**config.mk**
```make
export PLATFORM = ihp-sg13g2
export DESIGN_NAME = ones_count
export DESIGN_NICKNAME = d
export VERILOG_FILES = /design/src/rtl/ones_count_pkg.sv /design/src/rtl/ones_popcount_tree.sv /design/src/rtl/ones_count.sv
export SDC_FILE = /design/constraint.sdc
export NUM_CORES = 1
export LEC_CHECK = 0
export BUFFER_PORTS_ARGS = -buffer_cell sg13g2_buf_1
export CAP_MARGIN = 5
export CORE_AREA = 18 18 81 84
export DETAILED_ROUTE_END_ITERATION = 12
export DIE_AREA = 0 0 99 102
export GPL_TIMING_DRIVEN = 0
export PLACE_DENSITY = 0.46
export SYNTH_ARGS = -nofsm -noshare
export SYNTH_HDL_FRONTEND = slang
export SYNTH_SLANG_ARGS = --single-unit
```
**constraint.sdc**
```tcl
create_clock -name clk -period 1.2 [get_ports clk]
set_clock_uncertainty 0.15 [all_clocks]
set_input_delay 0.18 -clock clk [delete_from_list [all_inputs] [get_ports clk]]
set_output_delay 0.18 -clock clk [all_outputs]
set_load 0.02 [all_outputs]
```
**src/rtl/ones_count_pkg.sv**
```systemverilog
// ones_count_pkg: shared definitions for the ones_count population-count block.
//   count_width(w) : bits needed to hold any value 0..w
//   count_t        : count type for the default 7-bit configuration
package ones_count_pkg;

  localparam int unsigned DefaultWidth = 7;

  function automatic int unsigned count_width(input int unsigned w);
    return unsigned'($clog2(w + 1));
  endfunction

  typedef logic [count_width(DefaultWidth)-1:0] count_t;

endpackage

```
**src/rtl/ones_popcount_tree.sv**
```systemverilog
// ones_popcount_tree: combinational adder tree returning the number of set bits in i_data.
//   i_data : WIDTH-bit vector to count
//   o_sum  : COUNT_W-bit unsigned population count (max value WIDTH)
module ones_popcount_tree
  import ones_count_pkg::*;
#(
  parameter int unsigned WIDTH   = DefaultWidth,
  parameter int unsigned COUNT_W = count_width(WIDTH)
) (
  input  logic [WIDTH-1:0]   i_data,
  output logic [COUNT_W-1:0] o_sum
);

  localparam int unsigned Levels = unsigned'($clog2(WIDTH));

  // Each level halves the number of live partial sums. Slots past the live range stay zero,
  // so an odd leftover is simply added to zero. The first level is the half-adder stage.
  logic [COUNT_W-1:0] w_sum [Levels+1][2*WIDTH];

  always_comb begin
    for (int unsigned l = 0; l <= Levels; l++) begin
      for (int unsigned i = 0; i < 2 * WIDTH; i++) begin
        w_sum[l][i] = '0;
      end
    end
    for (int unsigned i = 0; i < WIDTH; i++) begin
      w_sum[0][i] = COUNT_W'(i_data[i]);
    end
    for (int unsigned l = 1; l <= Levels; l++) begin
      for (int unsigned i = 0; i < WIDTH; i++) begin
        w_sum[l][i] = w_sum[l-1][2*i] + w_sum[l-1][2*i+1];
      end
    end
  end

  // Partial sums never exceed WIDTH, so COUNT_W bits cannot overflow.
  assign o_sum = w_sum[Levels][0];

endmodule

```
**src/rtl/ones_count.sv**
```systemverilog
// ones_count: registered population count of a WIDTH-bit word, one-cycle latency.
//   clk       : rising-edge clock
//   rst_n     : asynchronous active-low reset
//   in_valid  : in_data is valid this cycle
//   in_data   : vector to be counted
//   out_valid : count/flags hold a fresh result
//   count     : number of '1' bits in the sampled in_data
//   all_zero  : sampled in_data was all zeros
//   all_ones  : sampled in_data was all ones
module ones_count
  import ones_count_pkg::*;
#(
  parameter int unsigned WIDTH   = DefaultWidth,
  parameter int unsigned COUNT_W = count_width(WIDTH)
) (
  input  logic               clk,
  input  logic               rst_n,
  input  logic               in_valid,
  input  logic [WIDTH-1:0]   in_data,
  output logic               out_valid,
  output logic [COUNT_W-1:0] count,
  output logic               all_zero,
  output logic               all_ones
);

  logic [COUNT_W-1:0] w_popcount;

  logic               r_valid;
  logic [COUNT_W-1:0] r_count;
  logic               r_all_zero;
  logic               r_all_ones;

  ones_popcount_tree #(
    .WIDTH   (WIDTH),
    .COUNT_W (COUNT_W)
  ) u_tree (
    .i_data (in_data),
    .o_sum  (w_popcount)
  );

  // Result fields only load on a valid input; otherwise they hold the last result.
  always_ff @(posedge clk or negedge rst_n) begin
    if (!rst_n) begin
      r_valid    <= 1'b0;
      r_count    <= '0;
      r_all_zero <= 1'b1;
      r_all_ones <= 1'b0;
    end else begin
      r_valid <= in_valid;
      if (in_valid) begin
        r_count    <= w_popcount;
        r_all_zero <= (in_data == '0);
        r_all_ones <= (in_data == '1);
      end
    end
  end

  assign out_valid = r_valid;
  assign count     = r_count;
  assign all_zero  = r_all_zero;
  assign all_ones  = r_all_ones;

endmodule

```
* Word-level counts from Yosys, hierarchy flattened
Index checks and enable logic that the tools add are counted.
** Word-level totals
- Output and inout port bits :: 6
- Bits in read-only memories :: 0
- Memories :: 0
- Bits in registers :: 6
- Bits in latches :: 0
- Memory bits (writable) :: 0
- Bits of input ports :: 10
** Cells by class
- Reduce and logical (&&, ||, !) cells :: 1
- Multipliers :: 0
- Shift operators :: 0
- Bitwise logic cells :: 0
- Div/mod/pow operators :: 0
- Multiplexer cells :: 0
- Order comparisons :: 0
- Equal/unequal tests :: 1
- Add/subtract/negate cells :: 6
** Operators by type and width (count)
- 7-bit == test (second input constant) :: 1
- 7-bit logical NOT :: 1
- 1-bit by 1-bit adder with 2-bit output :: 3
- 3-bit adder :: 2
- 3-bit by 1-bit adder with 3-bit output :: 1

* Longest topological paths before layout
Gate-level depths: netlist (run 1).
- Word-level depth :: 3
- Gate-level depth with buffers :: 6

* Hierarchy
A second synthesis (run 1) with hierarchy kept.
** Unflattened totals
- Cell total of the unflattened synthesis :: 45
- Area total of the unflattened synthesis :: 731.2 um^2
** Modules (own cells, without submodules)
- ones_count :: seq. area each 293.9 um^2, area each 431.8 um^2, times used 1, cells each 18
- ones_popcount_tree :: seq. area each 0.0 um^2, area each 299.4 um^2, times used 1, cells each 27

* Worst setup path before layout (run 1)
No wires, ideal clock.
- Path kind :: input to register
- Start :: input port in_data[4]
- End :: register r_count[2], in the netlist count[2]
- Buffers on the path :: 0
- Path slack :: 0.115 ns
- Stages :: 6
- Data arrival time :: 0.817 ns
- Library setup time :: 0.117 ns
- Cells stage by stage :: xnor2_1 -> xnor2_1 -> xnor2_1 -> a21oi_2 -> o21ai_1 -> a21o_1
** Between the ends
- Cells in the longest elaborated chain, start to end :: 3
** Ends and longest elaborated chain
- start: declaration :: RTL line ones_count.sv:19 : input logic [WIDTH-1:0] in_data,
- 1-bit by 1-bit adder with 2-bit output :: RTL line ones_popcount_tree.sv:31 : w_sum[l][i] = w_sum[l-1][2*i] + w_sum[l-1][2*i+1];
- 3-bit by 1-bit adder with 3-bit output :: RTL line ones_popcount_tree.sv:31
- 3-bit adder :: RTL line ones_popcount_tree.sv:31
- end signal: assignment :: RTL line ones_count.sv:51 : r_count <= w_popcount;
- end: declaration :: RTL line ones_count.sv:29 : logic [COUNT_W-1:0] r_count;
No other way between the ends.
A chain may end at the register's enable or synchronous reset.

* Final worst setup path (run 1)
Ends and elaborated chain as after synthesis.

==> flow_summary.yaml, run 1 <==
finish:
  area_growth_syn_to_layout_pct: 22.4
  drive_above_1_share: 0.122
  layout_common_cells: "buf_1, o21ai_1, xnor2_1, a21oi_1, dfrbpq_1"
  diodes: 0
  final_common_cell: "buf_1"
  final_nets: 94
sta:
  fanout_violations: 0
  fin_crit_sh: 0.932
  fmax_mhz: 895
  rsz0062_at_grt: "false"
  setup_viol: 0
  slew_viol_final: 0
  tightest_slew_ns: 0.161
  slew_headroom: 0.936
  finalCriticalPeriod_ns: 1.12
  hold_ws_ns: 0.0884
  setup_slack_ns: 0.0821
  hold_viol: 0
synth:
  ys_seq_elements: 6
  synthXorXnorAreaFrac: 0.122
  synth_comb_area_leader: "simple AND/OR/NAND/NOR gates"
  synth.net_count: 71
  synth_cell_type_count: 22
  synth_compound_gate_area_share: 0.202
  synth_area_um2: 835
  netlist_instances: 61
  muxShareOfSynthArea: 0.0217
  yosysSeqAreaShare: 0.352
  synthSimpleGateAreaFrac: 0.274
  yosysWarnings: 1
  avgSynthCellArea_um2: 13.7
die:
  die_y_um: 102
  io_pins: 16
  num_tap_cells: 0
  floorplan.core_area_um2: 4010
  row_count: 17
  fp.dieArea_um2: 10100
  start_util: 0.208
  dieWidth_um: 99
detailed_routing:
  via_per_inst: 5.62
  routed_wl_um: 1660
  drt_pass1_iterations: 4
  via_count: 461
  route.detailed.drc: 0
  drt_iter0_drc: 33
  avgRoutedWirePerCell_um: 20.2
  ant_nets: 0
placement:
  gp_congestion: 0.490
  place_ws_ns: -0.173
  io_buffers: 15
  hpwlAfterDp_um: 1350
cts:
  cts_buffers: 3
  clk_path_buf_depth: 2
  worstSkewPairLatency_ns: 0.14
  root_buffer: "buf_2"
  cts_tree: "built"
  h-tree-depth: 1
  cts.sinks: 6
  cts.clk_slew.worst_paths_ns: 0.04
worst_setup_path:
  worstReg2RegEnd: "count[2]$_DFFE_PN0P_"
  cpMostUsedCell: "xnor2_1"
  crit_cells: 8
  worstReg2RegStart: "count[2]$_DFFE_PN0P_"
  setup.worst_path.end_class: "register"
  slowest_stage: "a21o_1"
  path_max_fanout: 7
  start_kind: "primary input"
  ff2ff_setup_slack_ns: 0.55
  path_delay_family: "XOR/XNOR gates"
  slowest_delay_ns: 0.12
  reg2reg_depth: 3
  cp.arrival_ns: 1.00
  cp.required_ns: 1.08
  crit_type: "in -> reg"
  path_buf_inv: 2
  cp-startpoint: "in_data[4]"
  worstPathCellList: "buf_2 -> xnor2_1 -> xnor2_1 -> xnor2_1 -> buf_2 -> a21oi_2 -> o21ai_1 -> a21o_1"
outcome:
  outcome: "complete, no violations"
pwr:
  max-vdd-ir-drop_uv: 632
  p_leak_nw: 188
  p_per_area_nw_per_um2: 540
min_path:
  min_path_type: "in -> reg"
  hp-start: "in_data[6]"
  hold_end: "all_ones$_DFFE_PN0P_"
  min_delay_path_depth: 3
global_routing:
  grtUsageTotal: 0.0246
  grt_pass1_wl_um: 2780
  antenna_found_initial: 0
  grt_pass1_vias: 486
  overflow: 0
  grt_max_degree: 9
flow_run:
  max_cap_viol_count: 0
area by class of cell:
cell class / instances / area (µm²)
Clock buffer: 3 / 27.2
Inverter: 3 / 16.3
Sequential cell: 6 / 294
Multi-Input combinational cell: 51 / 526
Fill cell: 292 / 2990
Buffer: 1 / 7.26
Timing Repair Buffer: 18 / 151
stage by stage:
step / TNS, ns / cells / total power, mW / cell area (µm²) / util
floorplan: 0 / 61 / 0.403 / 835 / -
global placement: -0.394 / 76 / 0.453 / 943 / 0.235
detailed placement: -0.415 / 77 / 0.454 / 951 / 0.237
CTS: 0 / 81 / 0.547 / 998 / 0.249
global route: 0 / 82 / 0.581 / 1020 / 0.255
finish: 0 / 82 / 0.552 / 1020 / 0.255
cell families (layout without fill, tap and decap cells):
logic type      count (synthesis)  after routing
flops                           6              6
mux                             1              1
compound gates                 17             17
xor+xnor                        7              7
buf+inv                         4             25
simple gates                   26             26
where the power goes:
group | switching (mW) | internal, mW
combinational | 0.0840 | 0.0622
clock | 0.0419 | 0.0490
sequential | 0.00873 | 0.306
synth_stat cells:
| library cell | number | area share |
|---|---|---|
| a21o_1 | 1 | 0.015 |
| a21oi_1 | 6 | 0.065 |
| a21oi_2 | 1 | 0.017 |
| a221oi_1 | 1 | 0.017 |
| and2_1 | 1 | 0.011 |
| and4_1 | 1 | 0.017 |
| buf_1 | 1 | 0.0087 |
| dfrbpq_1 | 6 | 0.35 |
| inv_1 | 3 | 0.020 |
| mux2_1 | 1 | 0.022 |
| nand2_1 | 5 | 0.043 |
| nand2b_1 | 3 | 0.033 |
| nand3_1 | 2 | 0.022 |
| nand4_1 | 1 | 0.013 |
| nor2_1 | 6 | 0.052 |
| nor2b_1 | 1 | 0.011 |
| nor3_1 | 3 | 0.033 |
| nor4_1 | 1 | 0.013 |
| o21ai_1 | 8 | 0.087 |
| or2_1 | 1 | 0.011 |
| or3_1 | 1 | 0.015 |
| xnor2_1 | 7 | 0.12 |
how the worst max path moves through the flow:
stage,to,slack (ns)
finish,count[2]$_DFFE_PN0P_,0.08
global route,count[1]$_DFFE_PN0P_,0.003
CTS,count[2]$_DFFE_PN0P_,0.04
detailed placement,count[2]$_DFFE_PN0P_,-0.17
global placement,count[2]$_DFFE_PN0P_,-0.17
floorplan,count[2]$_DFFE_PN0P_,0.12
worst min-delay path, stage by stage:
cell,delay [ns]
buf_4,0.08
nand4_1,0.05
o21ai_1,0.04
flip-flops by register name (all words and copies together) (netlist names):
signal	count
out_valid	1
all_ones	1
all_zero	1
count	3
timing repair:
action	CTS	global route
setup buffers	0	1
endpoints found under the hold margin	1	0
setup endpoints to repair	1	2
hold buffers	1	0
pin swaps	1	3
resized for setup	2	4
routing by layer:
layer	vias to the layer above	wire length, µm	part of all wire	track usage
Metal2	198	768	0.46	0.0559
Metal3	2	885	0.53	0.0435
Metal5	-	0	0	0
Metal1	261	-	-	-
Metal4	0	3	0.0018	0
No activity file was read; power rests on OpenSTA's default activity.
==> inputs of run 2 (changes only) <==
CORE_AREA = 20 20 83 86   (was 18 18 81 84)
DIE_AREA = 0 0 103 106   (was 0 0 99 102)
PLACE_DENSITY = 0.42   (was 0.46)
==> run 2 against run 1 <==
Against the previous run: register-to-register slack is essentially flat; wire length grew 5.1%; highest routed layer unchanged; non-clock buffer count is the same; combinational power shrank 3%; clock power grew 2.7%; hold slack gained 0.036 ns; utilization grew 1.4 points; global-route usage shrank 0.053 points; total power shrank 0.52%; fmax shrank 3.2%; worst setup slack lost 0.037 ns; die area grew 8.1%.
==> flow_summary.yaml, run 2 (synthesized netlist as in run 1, its figures left out) <==
outcome:
  outcome: "complete, no violations"
worst_setup_path:
  setup.worst_path.end_class: "register"
  crit_cells: 7
  cpMostUsedCell: "xnor2_1"
  cp.arrival_ns: 1.03
  cp-startpoint: "in_data[6]"
  worstPathCellList: "buf_2 -> xnor2_1 -> xnor2_1 -> xnor2_1 -> a21oi_2 -> o21ai_1 -> a21o_1"
  path_max_fanout: 8
  ff2ff_setup_slack_ns: 0.56
  start_kind: "primary input"
  path_buf_inv: 1
  crit_type: "in -> reg"
  path_delay_family: "XOR/XNOR gates"
  worstReg2RegStart: "count[2]$_DFFE_PN0P_"
  worstReg2RegEnd: "count[2]$_DFFE_PN0P_"
  crit_end: "count[2]$_DFFE_PN0P_"
  slowest_delay_ns: 0.16
  slowest_stage: "xnor2_1"
  cp.required_ns: 1.08
  reg2reg_depth: 3
sta:
  fmax_mhz: 866
  tightest_slew_ns: 0.166
  slew_viol_final: 0
  setup_slack_ns: 0.0453
  rsz0062_at_grt: "true"
  fin_crit_sh: 0.962
  setup_viol: 0
  hold_viol: 0
  hold_ws_ns: 0.124
  slew_headroom: 0.934
  fanout_violations: 0
  finalCriticalPeriod_ns: 1.15
placement:
  place_ws_ns: -0.218
  io_buffers: 15
  gp_congestion: 0.508
  hpwlAfterDp_um: 1410
finish:
  layout_common_cells: "buf_1, o21ai_1, xnor2_1"
  area_growth_syn_to_layout_pct: 21.7
  largest_reg_flops: 3
  nFillCells: 281
  diodes: 0
  final_common_cell: "buf_1"
  final_nets: 94
  multi_input_area_um2: 528
  regArea_um2: 294
  drive_above_1_share: 0.0976
cts:
  clk_path_buf_depth: 2
  cts.sinks: 6
  h-tree-depth: 1
  root_buffer: "buf_2"
  worstSkewPairLatency_ns: 0.14
  cts_buffers: 3
  cts.clk_slew.worst_paths_ns: 0.04
  cts_tree: "built"
detailed_routing:
  via_per_inst: 5.72
  route.detailed.drc: 0
  routed_wl_um: 1740
  avgRoutedWirePerCell_um: 21.2
  drt_pass1_iterations: 4
  drt_iter0_drc: 22
  ant_nets: 0
  via_count: 469
die:
  start_util: 0.221
  row_count: 16
  dieWidth_um: 103
  fp.dieArea_um2: 10900
  io_pins: 16
  num_tap_cells: 0
  floorplan.core_area_um2: 3770
  die_y_um: 106
pwr:
  p_per_area_nw_per_um2: 540
  max-vdd-ir-drop_uv: 508
  p_leak_nw: 172
min_path:
  hp-start: "in_data[6]"
  min_path_type: "in -> reg"
global_routing:
  antenna_found_initial: 0
  grt_max_degree: 9
  grt_pass1_wl_um: 2870
  grtUsageTotal: 0.0241
  overflow: 0
  grt_pass1_vias: 495
flow_run:
  max_cap_viol_count: 0
==> run 2: changes by cell type in the layout (fill, tap and decap cells not counted) <==
cell    previous run  this run
and2_1             0         1
and2_2             1         0
buf_1             15        16
buf_4              1         0
nor2_1             5         6
nor2_2             1         0
nor3_1             3         2
nor3_2             0         1
==> run 2: layout make-up <==
class	instances	share of cell area
inverters	3	0.0161
repair buffers	18	0.141
clock buffers	3	0.0268
plain buffers	1	0.00714
multi-input cells	51	0.520
flip-flops and latches	6	0.289
==> run 2: power breakdown <==
group          internal (mW)  switching, mW
logic                 0.0596         0.0826
clock network         0.0490         0.0444
registers              0.306        0.00752
==> run 2: worst min path at each step <==
stage	slack (ns)	end	depth (start not counted)
2_1_floorplan	0.06	out_valid$_DFF_PN0_	0
3_3_place_gp	0.13	all_ones$_DFFE_PN0P_	2
3_5_place_dp	0.13	all_ones$_DFFE_PN0P_	2
4_1_cts	0.12	all_ones$_DFFE_PN0P_	3
5_1_grt	0.13	all_ones$_DFFE_PN0P_	3
6_report	0.12	all_ones$_DFFE_PN0P_	3
==> run 2: routing by layer <==
layer,share of wire,routed length (µm),global-route usage
Metal2,0.48,843,0.0566
Metal3,0.51,890,0.0418
Metal4,0.0046,8,0
Metal5,0,0,0
==> run 2: worst min-delay path, stage by stage <==
cell,delay [ns]
buf_2,0.10
nand4_1,0.06
o21ai_1,0.04
==> run 2: metrics by stage <==
step / power, mW / utilization / cell area [µm²] / instances / setup TNS [ns]
2_1_floorplan: 0.403 / - / 835 / 61 / 0
3_3_place_gp: 0.454 / 0.250 / 943 / 76 / -0.467
6_report: 0.549 / 0.269 / 1020 / 82 / 0
5_1_grt: 0.581 / 0.269 / 1020 / 82 / -0.0158
3_5_place_dp: 0.455 / 0.252 / 951 / 77 / -0.483
4_1_cts: 0.554 / 0.266 / 1010 / 82 / 0
==> run 2: repair_timing <==
| action | 4_1_cts | 5_1_grt |
|---|---|---|
| hold buffers | 1 | 0 |
| endpoints found under the hold margin | 1 | 0 |
| setup buffers | 1 | 0 |
| resized for setup | 2 | 2 |
| pin swaps | 2 | 1 |
| endpoints found under the setup margin | 2 | 2 |
==> inputs of run 3 (changes only) <==
BUFFER_PORTS_ARGS = default   (was -buffer_cell sg13g2_buf_1)
CORE_AREA = 18 18 81 84   (was 20 20 83 86)
DIE_AREA = 0 0 99 102   (was 0 0 103 106)
DONT_BUFFER_PORTS = 1   (was default)
PLACE_DENSITY = 0.37   (was 0.42)
==> run 3 against run 2 <==
Against the previous run: clock power increased by 0.5%; total power decreased by 5.5%; wire length fell by 2.4%; critical path type unchanged; largest cell class unchanged; largest power group unchanged; highest routed layer is now Metal3.
==> flow_summary.yaml, run 3 (synthesized netlist as in run 1, its figures left out) <==
global_routing:
  grt_pass1_vias: 474
  grt_max_degree: 9
  grtUsageTotal: 0.0259
  antenna_found_initial: 0
  overflow: 0
  grt_pass1_wl_um: 2840
finish:
  diodes: 0
  regArea_um2: 294
  fin_cells: 67
  multi_input_area_um2: 517
  layout_common_cells: "o21ai_1, xnor2_1, nor2_1, a21oi_1, dfrbpq_1"
  nFillCells: 300
  final_common_cell: "o21ai_1"
  final_nets: 79
  largest_reg_flops: 3
  area_growth_syn_to_layout_pct: 8.04
  final_cell_area_um2: 902
  finish.utilization: 0.225
  drive_above_1_share: 0.0597
placement:
  io_buffers: 0
  placedCellCount: 62
  place_ws_ns: 0.00933
  dpl_cell_area_um2: 842
  gp_congestion: 0.471
  hpwlAfterDp_um: 1410
pwr:
  p_total_uw: 519
  p_per_area_nw_per_um2: 575
  p_leak_nw: 194
  max-vdd-ir-drop_uv: 644
die:
  num_tap_cells: 0
  io_pins: 16
  die_y_um: 102
  fp.dieArea_um2: 10100
  floorplan.core_area_um2: 4010
  row_count: 17
  start_util: 0.208
  dieWidth_um: 99
worst_setup_path:
  cp.required_ns: 1.08
  setup.worst_path.end_class: "register"
  crit_type: "in -> reg"
  cp.arrival_ns: 0.91
  start_kind: "primary input"
  path_max_fanout: 7
sta:
  setup_viol: 0
  rsz0062_at_grt: "false"
  finalCriticalPeriod_ns: 1.03
  slew_headroom: 0.927
  fanout_violations: 0
  fmax_mhz: 972
  hold_viol: 0
  setup_slack_ns: 0.171
  slew_viol_final: 0
  fin_crit_sh: 0.858
  tightest_slew_ns: 0.183
detailed_routing:
  routed_wl_um: 1700
  avgRoutedWirePerCell_um: 25.4
  drt_pass1_iterations: 2
  drt_iter0_drc: 31
  dr.max_layer_used: "Metal3"
  route.detailed.drc: 0
  ant_nets: 0
  via_count: 410
  wl_metal4_um: 0
  metal2_length_um: 785
  via_per_inst: 6.12
  route.metal3.wl_um: 915
flow_run:
  max_cap_viol_count: 0
cts:
  cts_buffers: 3
  cts.sinks: 6
  cts_tree: "built"
  cts.clk_slew.worst_paths_ns: 0.04
  worstSkewPairLatency_ns: 0.15
  root_buffer: "buf_2"
  h-tree-depth: 1
  clk_path_buf_depth: 2
outcome:
  outcome: "complete, no violations"
min_path:
  min_path_type: "in -> reg"
-- run 3: worst paths after layout --
kind                                   endpoint  slack, ns  cells after the start            startpoint
max reg2reg                count[2]$_DFFE_PN0P_       0.46                      3  count[2]$_DFFE_PN0P_
min reg2reg                all_ones$_DFFE_PN0P_       0.22                      2  all_ones$_DFFE_PN0P_
max in group asynchronous   out_valid$_DFF_PN0_       0.38                      1                 rst_n
max                        count[2]$_DFFE_PN0P_       0.17                      6            in_data[4]
min in group asynchronous  all_zero$_DFFE_PN1P_       0.50                      1                 rst_n
min                        all_ones$_DFFE_PN0P_      0.001                      2            in_data[6]
-- run 3: final cells by class --
class / count / area share
Multi-Input combinational cell: 51 / 0.573
Sequential cell: 6 / 0.326
Timing Repair Buffer: 3 / 0.0443
Buffer: 1 / 0.00805
Inverter: 3 / 0.0181
Clock buffer: 3 / 0.0302
-- run 3: worst max-delay path: stages --
cell	delay [ns]
xnor2_1	0.08
xnor2_1	0.11
xnor2_1	0.19
a21oi_2	0.12
o21ai_1	0.11
a21o_1	0.12
-- run 3: timing repair --
action | CTS | global route
endpoints found under the setup margin | 0 | 0
gates resized for setup | 0 | 0
setup buffers | 0 | 0
hold endpoints to repair | 7 | 0
hold buffers | 2 | 0
-- run 3: metrics by stage --
stage	TNS [ns]	hold slack [ns]
2_1_floorplan	0	0.0622
3_3_place_gp	-0.00480	0.0631
3_5_place_dp	0	0.0632
4_1_cts	0	0.00542
5_1_grt	0	0.0164
6_report	0	0.00106
-- run 3: where the power goes --
| group | internal, mW | switching (mW) | total, mW |
|---|---|---|---|
| sequential | 0.306 | 0.0291 | 0.335 |
| combinational | 0.0440 | 0.0457 | 0.0897 |
| clock | 0.0490 | 0.0449 | 0.0941 |
| total | 0.399 | 0.120 | 0.519 |
-- run 3: routing by layer --
layer	global-route usage	vias up
Metal2	0.0578	179
Metal3	0.0465	0
Metal4	0	0
Metal5	0	-
Metal1	-	231
